<file path="config.mk">
export PLATFORM = ihp-sg13g2
export DESIGN_NAME = qspi_reg_target
export DESIGN_NICKNAME = d
export VERILOG_FILES = /design/src/rtl/pkg_spi.sv /design/src/rtl/qspi_edge_sync.sv /design/src/rtl/qspi_reg_target.sv
export SDC_FILE = /design/constraint.sdc
export NUM_CORES = 1
export LEC_CHECK = 0
export ABC_AREA = 1
export BUFFER_PORTS_ARGS = -buffer_cell sg13g2_buf_2
export CORE_ASPECT_RATIO = 0.5
export CORE_MARGIN = 20
export CORE_UTILIZATION = 40
export DETAILED_ROUTE_END_ITERATION = 12
export SLEW_MARGIN = 20
export SYNTH_ARGS = -nofsm -noshare
export SYNTH_HDL_FRONTEND = slang
export SYNTH_SLANG_ARGS = --single-unit
export TNS_END_PERCENT = 30
</file>
<file path="constraint.sdc">
create_clock -name clk -period 4 [get_ports clk]
set_input_delay 0.4 -clock clk [delete_from_list [all_inputs] [get_ports clk]]
set_output_delay 0.4 -clock clk [all_outputs]
set_load 0.1 [all_outputs]
</file>
<file path="src/rtl/pkg_spi.sv">
// Shared types and constants for the quad-SPI register target and its host-side model.
package pkg_spi;

  typedef enum logic [1:0] {
    SIZE_BT = 2'd0,
    SIZE_HW = 2'd1,
    SIZE_WD = 2'd2
  } cmd_size_e;

  typedef enum logic [2:0] {
    IDLE,
    CMD,
    ADDR,
    WDATA,
    TURN,
    RDATA,
    HOLD
  } state_e;

  localparam int unsigned CMD_READ_BIT  = 7;
  localparam int unsigned DUMMY_NIBBLES = 2;
  localparam int unsigned NIB_CNT_W     = 4;

  // Nibbles carried by one access of the given size: 2, 4 or 8.
  function automatic logic [NIB_CNT_W-1:0] size_nibbles(input logic [1:0] size);
    return NIB_CNT_W'(2) << size;
  endfunction

  // Left-align right-aligned read data so the MSB nibble sits at [31:28].
  function automatic logic [31:0] rdata_align(input logic [31:0] data, input logic [1:0] size);
    case (size)
      SIZE_BT: return {data[7:0], 24'h0};
      SIZE_HW: return {data[15:0], 16'h0};
      default: return data;
    endcase
  endfunction

endpackage

</file>
<file path="src/rtl/qspi_edge_sync.sv">
// Brings CS_N, SCK and COPI into the clk domain and flags edges of the synchronized CS_N and SCK.
module qspi_edge_sync #(
  parameter int unsigned SYNC_STAGES = 2
) (
  input  logic       clk,
  input  logic       rst,
  input  logic       cs_n_raw,
  input  logic       sck_raw,
  input  logic [3:0] copi_raw,
  output logic [3:0] copi,
  output logic       sck_rise_c,
  output logic       sck_fall_c,
  output logic       cs_fall_c,
  output logic       cs_rise_c
);

  localparam int unsigned COPI_PIPE_W = 4 * SYNC_STAGES;

  logic [SYNC_STAGES-1:0] cs_pipe;
  logic [SYNC_STAGES-1:0] sck_pipe;
  logic [COPI_PIPE_W-1:0] copi_pipe;
  logic                   cs_prev;
  logic                   sck_prev;

  // New samples enter at the LSB end; the MSB end is the synchronized value.
  always_ff @(posedge clk or posedge rst) begin
    if (rst) begin
      cs_pipe   <= '1;
      sck_pipe  <= '0;
      copi_pipe <= '0;
      cs_prev   <= 1'b1;
      sck_prev  <= 1'b0;
    end else begin
      cs_pipe   <= SYNC_STAGES'({cs_pipe, cs_n_raw});
      sck_pipe  <= SYNC_STAGES'({sck_pipe, sck_raw});
      copi_pipe <= COPI_PIPE_W'({copi_pipe, copi_raw});
      cs_prev   <= cs_pipe[SYNC_STAGES-1];
      sck_prev  <= sck_pipe[SYNC_STAGES-1];
    end
  end

  assign copi       = copi_pipe[COPI_PIPE_W-1 -: 4];
  assign sck_rise_c =  sck_pipe[SYNC_STAGES-1] & ~sck_prev;
  assign sck_fall_c = ~sck_pipe[SYNC_STAGES-1] &  sck_prev;
  assign cs_fall_c  = ~cs_pipe[SYNC_STAGES-1]  &  cs_prev;
  assign cs_rise_c  =  cs_pipe[SYNC_STAGES-1]  & ~cs_prev;

endmodule

</file>
<file path="src/rtl/qspi_reg_target.sv">
// Quad-SPI responder turning framed commands into single-cycle register-bus accesses.
// Define QSPI_REG_TARGET_BURST_EN to let reads and writes continue at incrementing addresses.
module qspi_reg_target
  import pkg_spi::*;
#(
  parameter int unsigned SYNC_STAGES = 2,
  parameter int unsigned ADDR_W      = 7
) (
  input  logic              clk,
  input  logic              rst,
  input  logic              CS_N,
  input  logic              SCK,
  input  logic [3:0]        COPI,
  output logic [3:0]        CIPO,
  output logic              cipo_oe,
  output logic [ADDR_W-1:0] bus_addr,
  output logic [1:0]        bus_size,
  output logic [31:0]       bus_wdata,
  output logic              bus_we,
  output logic              bus_re,
  input  logic [31:0]       bus_rdata,
  output logic              frame_err
);

  logic [3:0]           copi;
  logic                 sck_rise_c;
  logic                 sck_fall_c;
  logic                 cs_fall_c;
  logic                 cs_rise_c;

  state_e               state;
  logic [NIB_CNT_W-1:0] nib_cnt;
  logic [3:0]           hi_nib;
  logic                 is_read;
  logic [31:0]          shreg;
  logic [27:0]          wsh;
  logic                 rd_pend;
  logic [7:0]           rx_byte_c;
  logic                 cmd_bad_c;
  logic [NIB_CNT_W-1:0] n_c;
`ifdef QSPI_REG_TARGET_BURST_EN
  logic                 wr_started;
  logic [ADDR_W-1:0]    step_c;
`endif

  qspi_edge_sync #(
    .SYNC_STAGES(SYNC_STAGES)
  ) u_sync (
    .clk       (clk),
    .rst       (rst),
    .cs_n_raw  (CS_N),
    .sck_raw   (SCK),
    .copi_raw  (COPI),
    .copi      (copi),
    .sck_rise_c(sck_rise_c),
    .sck_fall_c(sck_fall_c),
    .cs_fall_c (cs_fall_c),
    .cs_rise_c (cs_rise_c)
  );

  assign rx_byte_c = {hi_nib, copi};
  assign cmd_bad_c = (rx_byte_c[1:0] == 2'd3) || (rx_byte_c[6:2] != 5'd0);
  assign n_c       = size_nibbles(bus_size);
`ifdef QSPI_REG_TARGET_BURST_EN
  assign step_c    = ADDR_W'(1) << bus_size;
`endif

  always_ff @(posedge clk or posedge rst) begin
    if (rst) begin
      state      <= IDLE;
      nib_cnt    <= '0;
      hi_nib     <= '0;
      is_read    <= 1'b0;
      shreg      <= '0;
      wsh        <= '0;
      rd_pend    <= 1'b0;
`ifdef QSPI_REG_TARGET_BURST_EN
      wr_started <= 1'b0;
`endif
      CIPO       <= '0;
      cipo_oe    <= 1'b0;
      bus_addr   <= '0;
      bus_size   <= '0;
      bus_wdata  <= '0;
      bus_we     <= 1'b0;
      bus_re     <= 1'b0;
      frame_err  <= 1'b0;
    end else begin
      bus_we  <= 1'b0;
      bus_re  <= 1'b0;
      rd_pend <= bus_re;
      // Register file answers one clk after bus_re.
      if (rd_pend) begin
        shreg <= rdata_align(bus_rdata, bus_size);
      end
      if (cs_rise_c) begin
        state   <= IDLE;
        cipo_oe <= 1'b0;
        CIPO    <= '0;
      end else if (cs_fall_c) begin
        state     <= CMD;
        nib_cnt   <= '0;
        frame_err <= 1'b0;
      end else begin
        case (state)
          CMD: begin
            if (sck_rise_c) begin
              if (nib_cnt == '0) begin
                hi_nib  <= copi;
                nib_cnt <= NIB_CNT_W'(1);
              end else begin
                nib_cnt <= '0;
                if (cmd_bad_c) begin
                  state     <= HOLD;
                  frame_err <= 1'b1;
                end else begin
                  is_read  <= rx_byte_c[CMD_READ_BIT];
                  bus_size <= rx_byte_c[1:0];
                  state    <= ADDR;
                end
              end
            end
          end
          ADDR: begin
            if (sck_rise_c) begin
              if (nib_cnt == '0) begin
                hi_nib  <= copi;
                nib_cnt <= NIB_CNT_W'(1);
              end else begin
                nib_cnt    <= '0;
                wsh        <= '0;
                bus_addr   <= ADDR_W'(rx_byte_c);
`ifdef QSPI_REG_TARGET_BURST_EN
                wr_started <= 1'b0;
`endif
                if (is_read) begin
                  bus_re <= 1'b1;
                  state  <= TURN;
                end else begin
                  state  <= WDATA;
                end
              end
            end
          end
          WDATA: begin
            if (sck_rise_c) begin
              if (nib_cnt == n_c - NIB_CNT_W'(1)) begin
                bus_we    <= 1'b1;
                bus_wdata <= {wsh, copi};
                wsh       <= '0;
                nib_cnt   <= '0;
`ifdef QSPI_REG_TARGET_BURST_EN
                if (wr_started) begin
                  bus_addr <= bus_addr + step_c;
                end
                wr_started <= 1'b1;
`else
                state <= HOLD;
`endif
              end else begin
                wsh     <= {wsh[23:0], copi};
                nib_cnt <= nib_cnt + NIB_CNT_W'(1);
              end
            end
          end
          // Dummy period: output enable at the first fall, first data nibble at the fall closing it.
          TURN: begin
            if (sck_fall_c) begin
              if (nib_cnt == '0) begin
                cipo_oe <= 1'b1;
              end
              if (nib_cnt == NIB_CNT_W'(DUMMY_NIBBLES)) begin
                CIPO    <= shreg[31:28];
                shreg   <= {shreg[27:0], 4'h0};
                nib_cnt <= NIB_CNT_W'(1);
                state   <= RDATA;
              end else begin
                nib_cnt <= nib_cnt + NIB_CNT_W'(1);
              end
            end
          end
          RDATA: begin
            if (sck_fall_c) begin
              if (nib_cnt == n_c) begin
                CIPO  <= '0;
                state <= HOLD;
              end else begin
                CIPO  <= shreg[31:28];
                shreg <= {shreg[27:0], 4'h0};
`ifdef QSPI_REG_TARGET_BURST_EN
                if (nib_cnt == n_c - NIB_CNT_W'(1)) begin
                  bus_re   <= 1'b1;
                  bus_addr <= bus_addr + step_c;
                  nib_cnt  <= '0;
                end else begin
                  nib_cnt <= nib_cnt + NIB_CNT_W'(1);
                end
`else
                nib_cnt <= nib_cnt + NIB_CNT_W'(1);
`endif
              end
            end
          end
          IDLE, HOLD: begin
          end
          default: state <= IDLE;
        endcase
      end
    end
  end

endmodule

</file>
# ---- Yosys cells after proc, flatten, opt, wreduce, memory -nomap -nowiden
# Cells that the tools add are included.
dict set report classes {
  n_bitwise 12
  reduce_logical 26
  addsub 2
  n_shift 1
  n_mux 67
  eq_ne 35
}
# cell count
set op_table {}
lappend op_table {{$mux W32} 7}
lappend op_table {{$pmux W32 S2} 2}
lappend op_table {{$mux W28} 4}
lappend op_table {{$mux W4} 14}
lappend op_table {{$pmux W28 S2} 1}
lappend op_table {{$mux W3} 14}
lappend op_table {{$ne A4 B4 Y1 const B} 10}
lappend op_table {{$reduce_and A5 Y1} 5}
lappend op_table {{$ne A3 B3 Y1 const B} 8}
lappend op_table {{$mux W1} 22}
lappend op_table {{$pmux W3 S6} 1}
lappend op_table {{$pmux W4 S4} 1}
lappend op_table {{$reduce_bool A2 Y1} 7}
lappend op_table {{$reduce_and A6 Y1} 2}
lappend op_table {{$reduce_and A11 Y1} 1}
lappend op_table {{$reduce_bool A5 Y1} 2}
lappend op_table {{$eq A3 B3 Y1 const B} 3}
lappend op_table {{$eq A4 B4 Y1} 2}
lappend op_table {{$ne A2 B2 Y1 const B} 4}
lappend op_table {{$not A1 Y1} 8}
lappend op_table {{$pmux W4 S2} 1}
lappend op_table {{$reduce_and A7 Y1} 1}
lappend op_table {{$eq A3 B2 Y1 const B} 2}
lappend op_table {{$add A4 B1 Y4 const B} 1}
lappend op_table {{other kinds (16)} 20}
dict set report word_totals {
  output_inout_bits 49
  ff_bits 136
  in_bits 40
}

# ---- Depth between registers and ports, before layout
# Gate-level depths: netlist of run 1.
dict set report logic_depth {
  word_depth 8
  mapped_depth 13
  ltp_nobuf 13
}

# ---- Cells and area by module
# Synthesis of run 1 repeated with hierarchy kept, for this count alone.
dict set report hier_totals {
  cells_unflattened 662
  hier_area_um2 11117.8
}
# module instances cells_per_inst area_each_um2
set modules_own_cells {}
lappend modules_own_cells {qspi_reg_target 1 634 10319.5}
lappend modules_own_cells {qspi_edge_sync 1 28 798.3}

# ---- Worst setup path after synthesis of run 1
# No wires, ideal clock.
dict set report synth_timing {
  path_type {reg2reg}
  start {register bus_size[1]}
  end {register bus_wdata[10]}
  t_required_ns 3.875
  stages_incl_launch_ff 11
  synth_period_minus_slack_ns 1.555
  path_slack_ns 2.445
  n_path_buf 3
  arrival_ns 1.430
  cell_sequence {dfrbpq_1 -> buf_8 -> nor2_2 -> xnor2_1 -> nor2_1 -> nand2_1 -> nor2_1 -> buf_2 -> buf_2 -> nor2_1 -> a21oi_1}
}
dict set report synth_via {
  elab_chain_len 4
}
# element line_no
set synth_rtl {}
lappend synth_rtl {{from (decl)} qspi_reg_target.sv:17} ;# output logic [1:0] bus_size,
lappend synth_rtl {{from (signal assigned)} qspi_reg_target.sv:118} ;# bus_size <= rx_byte_c[1:0];
lappend synth_rtl {{$shl A2 B2 Y4} pkg_spi.sv:26} ;# return NIB_CNT_W'(2) << size;
lappend synth_rtl {{$sub A4 B1 Y4} qspi_reg_target.sv:147} ;# if (nib_cnt == n_c - NIB_CNT_W'(1)) begin
lappend synth_rtl {{$eq A4 B4 Y1} qspi_reg_target.sv:147}
lappend synth_rtl {{$reduce_and A5 Y1 (no line)} n/a}
lappend synth_rtl {{to (signal assigned)} qspi_reg_target.sv:149} ;# bus_wdata <= {wsh, copi};
lappend synth_rtl {{to (decl)} qspi_reg_target.sv:18} ;# output logic [31:0] bus_wdata,
# Every way passes these cells.
# A chain may end at the register's enable or synchronous reset.

# ---- Worst setup path in the final report of run 1
dict set report layout_timing {
  start {register bus_size[1]}
  end {register bus_wdata[7]}
}
# The elaborated chain is that of the path after synthesis.

==> run_results.csv, run 1 <==
group,metric,value,unit
logic_synthesis,synth_top_area_share,60.7,%
sta,hold_violations,0,
placement,preCtsSetupSlack,1960,ps
sta,max_slew_margin,88.7,%
clock_network,cts-resized-gates,0,
grt,grt_pass1_vias,5239,
grt,grt-busiest-layer,"Metal2",
grt,grt_use_metal4,0,%
die,nWellTaps,0,
clock_network,cts.hold.buffers_added,0,
job,drv_cap,0,
routing,dr.pass1.iters,4,
critical_path,end_kind,"register",
routing,drc,0,
final_layout,drive_above_1_share,18.8,%
sta,period_share,51.1,%
pwr,p_sw,0.00156,W
pwr,internal_power,0.00379,W
logic_synthesis,syn_nets,681,
grt,antenna_found_initial,0,
pwr,power_density,399,nW/um2
final_layout,regArea,6660,um2
die,die_h,157,um
sta,setup_ws,1950,ps
die,die-area,43100,um2
sta,rsz0062_at_grt,"no",
routing,wl_metal2,11.8,mm
routing,vias_per_cell,5.93,
routing,wirelength,21.2,mm
final_layout,syn_to_final_growth,22.4,%
placement,place_hpwl,15.6,mm
pwr,static-leakage-power,904,nW
run_status,violations,"max-fanout violations",
clock_network,cts_tree,"done",
grt,metal3_usage,10.5,%
pwr,combPwrFrac,23.0,%
placement,numPortBuffers,88,
placement,place.gp.congestion,0.507,
routing,vias,4855,
hold_path,hold_path.class,"in -> reg",
logic_synthesis,synth.area.top_cells,"dfrbpq_1 (61%), nand2_1 (5.9%), a21oi_1 (5.8%), o21ai_1 (5.0%), nor2_1 (3.9%)",
grt,grt_max_degree,17,
final_layout,nFillCells,1510,
logic_synthesis,synth_seq_cells,136,
sta,final.setup.tns,0,ps
run_status,status,"finished with violations",
sta,drv_fanout,1,
sta,tightest_slew,282,ps
clock_network,postCtsSetupBuffers,0,
logic_synthesis,ys_top_cells_by_count,"dfrbpq_1 (136), nand2_1 (89), a21oi_1 (70)",
logic_synthesis,postSynthAreaPerCell,17.1,um2
routing,ant_nets,0,
pwr,total_power,0.00535,W
grt,grtUsageTotal,6.59,%
critical_path,r2r_cells,12,
clock_network,clk_path_buf_depth,3,
sta,hold_ws,123,ps
pwr,pwr-share-seq,45.4,%
sta,finalCriticalPeriod,2050,ps
placement,place_area,11900,um2
logic_synthesis,ys.warnings.count,1,
logic_synthesis,yosys.cell_types.count,27,
critical_path,worst_setup_path_start_kind,"register",
die,start_util,41.4,%
routing,wl_metal4,231,um
final_layout,nNetsFinal,853,
die,core,26500,um2
clock_network,numCtsBuffers,49,
logic_synthesis,seq_area_frac_synth,60.7,%
clock_network,clkTransAtPathRegs,30,ps
sta,clock_skew,11.7,ps
critical_path,critical_path_arrival,2290,ps
clock_network,cts.sinks,136,
die,die_w,274,um
grt,grtUsagemetal2,16.7,%
sta,maxSlewViolCount,0,
grt,gr-total-overflow,0,
logic_synthesis,yosysMostFrequentCell,"dfrbpq_1",
grt,grt_pass1_wl,33.7,mm
logic_synthesis,netlist_instances,641,
final_layout,design_area,13400,um2
routing,wl_metal3,9.14,mm
final_layout,multiInputGateArea,3540,um2
logic_synthesis,synth_top_flop_cell,"dfrbpq_1",
logic_synthesis,yosysTopAreaCell,"dfrbpq_1",
pwr,ir_drop,16.8,mV
critical_path,cp.required,4240,ps
hold_path,hold_path_depth,1,
routing,drt_iter0_drc,244,
pwr,p_clk_share,31.6,%
sta,setup_viol,0,
die,io_pins,89,
critical_path,path_class,"reg -> reg",
pwr,p_sw_share,29.2,%
clock_network,cts_root_buf,"buf_8",
clock_network,htreeDepth,5,
critical_path,worstPathMaxFanout,8,
sta,fmax,0.489,GHz
die,rows,30,
logic_synthesis,synth.cell_area,11000,um2
routing,wl_per_cell,25.9,um
clock_network,clk_latency,370,ps
final_layout,diodes,0,
-- placed cells by master (no fill, tap or decap) --
cell      synthesis  layout
nand2b_1          2       2
buf_1            12      67
nand4_1           4       4
dfrbpq_1        136     136
a22oi_1          21      21
nor2_1           59      59
nand2_1          89      89
nand2_2           6       6
a21oi_1          70      70
nor2_2            5       5
inv_1            66      74
xnor2_1           3       3
buf_8             5      33
inv_2             4       4
a21o_1            1       1
mux2_1            2       2
inv_4             1       1
nor2b_1          11      11
nand3b_1          1       1
buf_16            0      16
o21ai_1          61      61
buf_2            15      88
and3_1            7       7
a221oi_1          7       7
nand3_1          47      47
nand2b_2          1       1
nor3_1            3       3
-- path summary, 6_finish.rpt --
kind / slack (ps) / endpoint / from
max in group asynchronous: 2740 / wsh[9] / rst
worst min-delay path: 120 / u_sync.copi_pipe[2] / COPI[2]
min in group asynchronous: 410 / wsh[18] / rst
worst min register to register: 190 / u_sync.copi_pipe[6] / u_sync.copi_pipe[2]
worst max register to register: 1950 / bus_wdata[7] / bus_size[1]
worst max-delay path: 1950 / bus_wdata[7] / bus_size[1]
-- cell families (layout without fill, tap and decap cells) --
group / count (synthesis) / count (layout) / share of synthesized area [%]
AOI/OAI and AO/OA: 160 / 160 / 14.0
xor gates and xnor gates: 3 / 3 / 0.397
buffers and inverters: 105 / 283 / 7.01
DFF: 136 / 136 / 60.7
muxes: 2 / 2 / 0.331
and+or+nand+nor: 235 / 235 / 17.6
-- worst max-delay path, stage by stage (launching register included) --
cell and delay, ps:
dfrbpq_1 210, buf_1 160, nor2_2 80, xnor2_1 130
nor2_1 80, nand2_1 100, nor2_1 250, buf_1 220
buf_1 200, buf_1 190, buf_1 180, nor2_1 60
a21oi_1 70
-- power by group through the flow --
stage                     clock [W]  combinational (W)  sequential (W)
after floorplan                   0           0.000380         0.00302
after global placement            0            0.00122         0.00244
after detailed placement          0            0.00124         0.00244
after CTS                   0.00171            0.00124         0.00243
after global routing        0.00177            0.00131         0.00246
final                       0.00169            0.00123         0.00243
-- routing by layer --
metal | vias up | share of wire [%]
Metal1 | 2592 | -
Metal2 | 2219 | 56
Metal3 | 44 | 43
Metal4 | 0 | 1.1
Metal5 | - | 0
-- cell type report --
class	count	area share (%)
inverters	71	2.97
flip-flops and latches	136	49.6
clock inverters	8	0.324
clock buffers	49	11.2
repair buffers	155	9.57
multi-input cells	400	26.3
-- through the flow --
step	instances	utilization, %
CTS	819	50.7
detailed placement	762	44.8
global placement	762	44.8
global route	819	50.7
finish	819	50.7
floorplan	641	-
-- flip-flops by register name, summed over array words and instances, names as in the netlist, 2 cells and up --
signal	flops
state	3
u_sync.cs_pipe	2
shreg	32
u_sync.copi_pipe	8
hi_nib	4
nib_cnt	4
bus_addr	7
bus_wdata	32
u_sync.sck_pipe	2
CIPO	4
bus_size	2
wsh	28
No activity file was read; power rests on OpenSTA's default activity.
==> run 2, diff against run 1 <==
clock period = 2.04 ns   (was 4 ns; I/O delays follow)
==> run 2 against run 1 <==
- fmax rose by 27%
- global-route usage fell by 0.31 points
- non-clock buffer count rose by 16
- highest routed layer unchanged
- via count rose by 1.4%
- combinational power rose by 96%
- clock power rose by 95%
- utilization rose by 0.66 points
- the flow still finishes with violations (max-fanout violations)
- sequential share of layout area fell by 0.64 points
- worst setup slack got worse by 1500 ps
- critical endpoint is now bus_wdata[6]
- cell area rose by 1.3%
- sequential power rose by 96%
==> run_results.csv, run 2 (synthesis gave the netlist of run 1 again) <==
group,metric,value,unit
routing,wirelength,20.6,mm
grt,antenna_found_initial,0,
final_layout,layout_commonest_cell,"dfrbpq_1",
grt,gr-total-overflow,0,
die,start_util,41.4,%
final_layout,nNetsFinal,869,
placement,place_hpwl,15.5,mm
sta,maxSlewViolCount,0,
routing,drt_iter0_drc,226,
routing,ant_nets,0,
critical_path,cp.buffers_inverters,4,
clock_network,clkTransAtPathRegs,30,ps
critical_path,path_class,"reg -> reg",
final_layout,reg_top3,"bus_wdata (32), shreg (32), wsh (28)",
clock_network,clk_path_buf_depth,3,
routing,dr.pass1.iters,4,
pwr,static-leakage-power,895,nW
sta,setup_viol,0,
sta,fmax,0.620,GHz
grt,grt_max_degree,17,
placement,place.gp.congestion,0.505,
sta,final.setup.tns,0,ps
routing,drc,0,
clock_network,cts.hold.buffers_added,6,
final_layout,layout_common_cells,"dfrbpq_1 (136), buf_2 (90), nand2_1 (89)",
run_status,status,"finished with violations",
die,die-area,43100,um2
placement,preCtsSetupSlack,440,ps
sta,drv_fanout,1,
grt,grt_pass1_wl,32.2,mm
die,rows,30,
clock_network,postCtsSetupBuffers,0,
placement,numPortBuffers,88,
routing,vias_per_cell,5.90,
critical_path,path_cells,"buf_1 > o21ai_1 > nor2_1 > nand2_1 > nor2_1 > buf_1 > buf_1 > buf_1 > nor2_1 > a21oi_1",
clock_network,cts-resized-gates,0,
sta,rsz0062_at_grt,"no",
final_layout,drive_above_1_share,18.8,%
sta,setup_ws,427,ps
grt,grtUsageTotal,6.28,%
grt,grt_pass1_vias,5067,
final_layout,syn_to_final_growth,24.1,%
critical_path,cpMaxStageDelayCell,"dfrbpq_1",
clock_network,cts_tree,"done",
die,die_w,274,um
sta,finalCriticalPeriod,1610,ps
routing,vias,4925,
critical_path,worstPathMaxFanout,8,
critical_path,end_kind,"register",
clock_network,htreeDepth,5,
sta,tightest_slew,320,ps
die,die_h,157,um
sta,clock_skew,7.87,ps
job,drv_cap,0,
pwr,power_density,769,nW/um2
sta,hold_violations,0,
die,nWellTaps,0,
sta,max_slew_margin,87.2,%
critical_path,crit_family,"buffers and inverters",
critical_path,crit_top_cell,"buf_1",
run_status,violations,"max-fanout violations",
critical_path,cp.required,2270,ps
pwr,ir_drop,9.69,mV
critical_path,worst_setup_path_start_kind,"register",
final_layout,diodes,0,
die,io_pins,89,
clock_network,cts_root_buf,"buf_8",
critical_path,critical-path-max-stage-delay,230,ps
sta,period_share,79.1,%
clock_network,clk_latency,360,ps
hold_path,hold_path.class,"in -> reg",
clock_network,numCtsBuffers,49,
die,core,26500,um2
critical_path,critical_path_arrival,1840,ps
clock_network,cts.sinks,136,
routing,wl_per_cell,24.7,um
-- run 2: changes by cell type in the layout (fill, tap and decap cells not counted), sizes merged --
cell | previous run | this run
dlygate4sd3 | 0 | 6
buf | 204 | 214
-- run 2: path summary, 6_finish.rpt --
check | startpoint | slack, ps | endpoint | cells after the start
setup / recovery | bus_size[1] | 430 | bus_wdata[6] | 10
hold / removal | bus_rdata[2] | 40 | shreg[2] | 3
setup reg to reg | bus_size[1] | 430 | bus_wdata[6] | 10
hold reg to reg | u_sync.cs_pipe[0] | 190 | u_sync.cs_pipe[1] | 0
max in group asynchronous | rst | 1280 | shreg[31] | 5
min in group asynchronous | rst | 150 | bus_wdata[18] | 2
-- run 2: layout make-up --
class / count / area (um2)
clock buffer: 49 / 1500
clock inverter: 8 / 43.5
fill: 1497 / 12900
inverter: 71 / 401
multi-input combinational: 400 / 3540
sequential: 136 / 6660
timing repair buffer: 171 / 1460
-- run 2: where the power goes --
group          internal [W]  switching, W
Combinational      0.000593       0.00182
Clock               0.00233      0.000967
Sequential          0.00451      0.000252
Total               0.00743       0.00303
-- run 2: worst reg2reg max path, stage by stage, from the launching register on --
cell and delay, ps:
dfrbpq_1 230, buf_1 200, o21ai_1 100, nor2_1 70, nand2_1 110, nor2_1 100
buf_1 180, buf_1 170, buf_1 170, nor2_1 70, a21oi_1 70
-- run 2: stage by stage --
stage	total power (W)	area (um2)	utilization [%]	cells	hold WS (ps)
6_report	0.0105	13600	51.3	835	41.0
3_3_place_gp	0.00718	12000	45.1	772	185
5_1_grt	0.0108	13600	51.3	835	30.2
2_1_floorplan	0.00665	11000	-	641	184
4_1_cts	0.0105	13600	51.3	835	22.3
3_5_place_dp	0.00720	12000	45.1	772	186
-- run 2: layer usage --
metal   track usage, %  vias to the layer above  wire (um)
Metal5               0                        -          0
Metal4          0.0312                        0        308
Metal3            10.3                       56       9220
Metal2            15.5                     2236      11100
Metal1               -                     2633          -
==> run 3, diff against run 2 <==
clock period = 1.5 ns   (was 2.04 ns; I/O delays follow)
==> run 3 against run 2 <==
- the run still ends with max-fanout violations unresolved
- clock power up 37%
- cell area up 1.5%
- via count is 1.3% higher
- clock skew barely moved
- cell count increased by 1.1%
- power rose by 36%
- global-route usage up 0.25 points
- sequential share of layout area is 0.74 points lower
- critical path type unchanged
==> run_results.csv, run 3 (synthesis gave the netlist of run 1 again) <==
group,metric,value,unit
die,die_w,274,um
final_layout,final_util,52.1,%
critical_path,r2r-end,"shreg[27]",
sta,hold_violations,0,
clock_network,clk_latency,360,ps
clock_network,cts_root_buf,"buf_8",
critical_path,worstPathMaxFanout,8,
critical_path,critical_path_arrival,1630,ps
die,die-area,43100,um2
clock_network,numCtsBuffers,49,
sta,period_share,92.0,%
final_layout,diodes,0,
routing,dr.pass1.iters,4,
die,rows,30,
final_layout,design_area,13800,um2
sta,setup_viol,0,
critical_path,worst_setup_path_start_kind,"register",
final_layout,regArea,6660,um2
final_layout,nFillCells,1515,
final_layout,final_cells,844,
grt,antenna_found_initial,0,
critical_path,path_class,"reg -> reg",
routing,drt_iter0_drc,153,
final_layout,reg_top3,"bus_wdata (32), shreg (32), wsh (28)",
critical_path,cp.required,1750,ps
clock_network,cts_tree,"done",
final_layout,layout_common_cells,"dfrbpq_1 (136), buf_2 (105), nand2_1 (87)",
routing,ant_nets,0,
final_layout,multiInputGateArea,3550,um2
routing,drc,0,
routing,wirelength,21.2,mm
placement,place.gp.congestion,0.492,
clock_network,htreeDepth,5,
clock_network,clkTransAtPathRegs,30,ps
routing,wl_per_cell,25.1,um
critical_path,ff2ff_setup_slack,120,ps
die,start_util,41.4,%
pwr,ir_drop,11.3,mV
grt,gr-total-overflow,0,
hold_path,hold_path_depth,3,
hold_path,hold_path.class,"in -> reg",
job,drv_cap,0,
sta,tightest_slew,326,ps
pwr,static-leakage-power,880,nW
routing,vias_per_cell,5.91,
final_layout,layout_commonest_cell,"dfrbpq_1",
final_layout,nNetsFinal,878,
sta,max_slew_margin,87.0,%
grt,grtUsageTotal,6.53,%
sta,clock_skew,7.56,ps
placement,numPortBuffers,88,
critical_path,rr_startpoint,"state[2]",
die,die_h,157,um
pwr,power_density,1030,nW/um2
run_status,violations,"max-fanout violations",
sta,fmax,0.724,GHz
grt,grt_pass1_wl,33.4,mm
placement,place_hpwl,15.5,mm
critical_path,end_kind,"register",
run_status,status,"finished with violations",
placement,dp_cells,771,
critical_path,crit_start,"state[2]",
critical_path,r2r_cells,13,
sta,maxSlewViolCount,0,
final_layout,drive_above_1_share,21.3,%
clock_network,cts.sinks,136,
clock_network,clk_path_buf_depth,3,
routing,vias,4987,
sta,drv_fanout,1,
die,nWellTaps,0,
grt,grt_max_degree,17,
grt,grt_pass1_vias,5207,
final_layout,syn_to_final_growth,26.0,%
die,core,26500,um2
sta,finalCriticalPeriod,1380,ps
critical_path,cp-endpoint,"shreg[27]",
placement,place_area,12000,um2
die,io_pins,89,
-- run 3: cell count changes in the layout (fill, tap and decap cells not counted) --
cell / change
nor2_1: -3
nand2_2: +2
dlygate4sd3_1: +7
inv_4: +1
nand2_1: -2
nor2_2: +3
inv_2: -1
buf_2: +15
buf_1: -16
buf_8: +1
buf_4: +2
-- run 3: power by group --
| part | switching [W] | internal [W] |
|---|---|---|
| Combinational | 0.00247 | 0.000825 |
| Sequential | 0.000348 | 0.00613 |
| Clock | 0.00134 | 0.00317 |
-- run 3: final cells by class --
cell class                 count  share of cell area (%)
clock buffer                  49                    10.9
inverter                      71                    2.93
clock inverter                 8                   0.315
multi-input combinational    400                    25.7
sequential                   136                    48.2
timing repair buffer         180                    11.9
-- run 3: worst max-delay path: stages, from the launching register on --
cell	delay [ps]
dfrbpq_1	240
nand2_2	110
inv_1	70
nand3_1	80
inv_1	60
nand2_1	50
inv_1	50
nand3_1	120
buf_8	120
buf_2	110
buf_4	110
nor2b_1	70
a21oi_1	50
nand2_1	30
-- run 3: routing by layer --
metal	GRT usage, %	wire length (um)	part of all wire (%)
Metal2	16.4	11500	54
Metal3	10.5	9400	44
Metal4	0	311	1.5
Metal5	0	0	0
-- run 3: worst min path at each step --
| stage | startpoint | endpoint |
|---|---|---|
| after floorplan | COPI[0] | u_sync.copi_pipe[0] |
| after global placement | u_sync.copi_pipe[2] | u_sync.copi_pipe[6] |
| after detailed placement | u_sync.copi_pipe[2] | u_sync.copi_pipe[6] |
| after CTS | bus_rdata[11] | shreg[11] |
| after global routing | bus_rdata[8] | shreg[8] |
| final | bus_rdata[8] | shreg[8] |
-- run 3: metrics by stage --
| step | setup TNS (ps) | hold WS, ps | setup WS [ps] | total power, W |
|---|---|---|---|---|
| after floorplan | -1820 | 182 | -37.9 | 0.00903 |
| after global placement | 0 | 185 | 119 | 0.00977 |
| after detailed placement | 0 | 187 | 33.9 | 0.00980 |
| after CTS | 0 | 0.253 | 33.1 | 0.0144 |
| after global routing | -28.4 | 4.34 | -18.8 | 0.0148 |
| final | 0 | 19.6 | 119 | 0.0143 |
-- run 3: timing repair --
action | 4_1_cts | 5_1_grt
hold endpoints to repair | 13 | 0
hold buffers | 13 | 0
setup buffers | 0 | 3
gates resized for setup | 0 | 15
endpoints found under the setup margin | 0 | 60
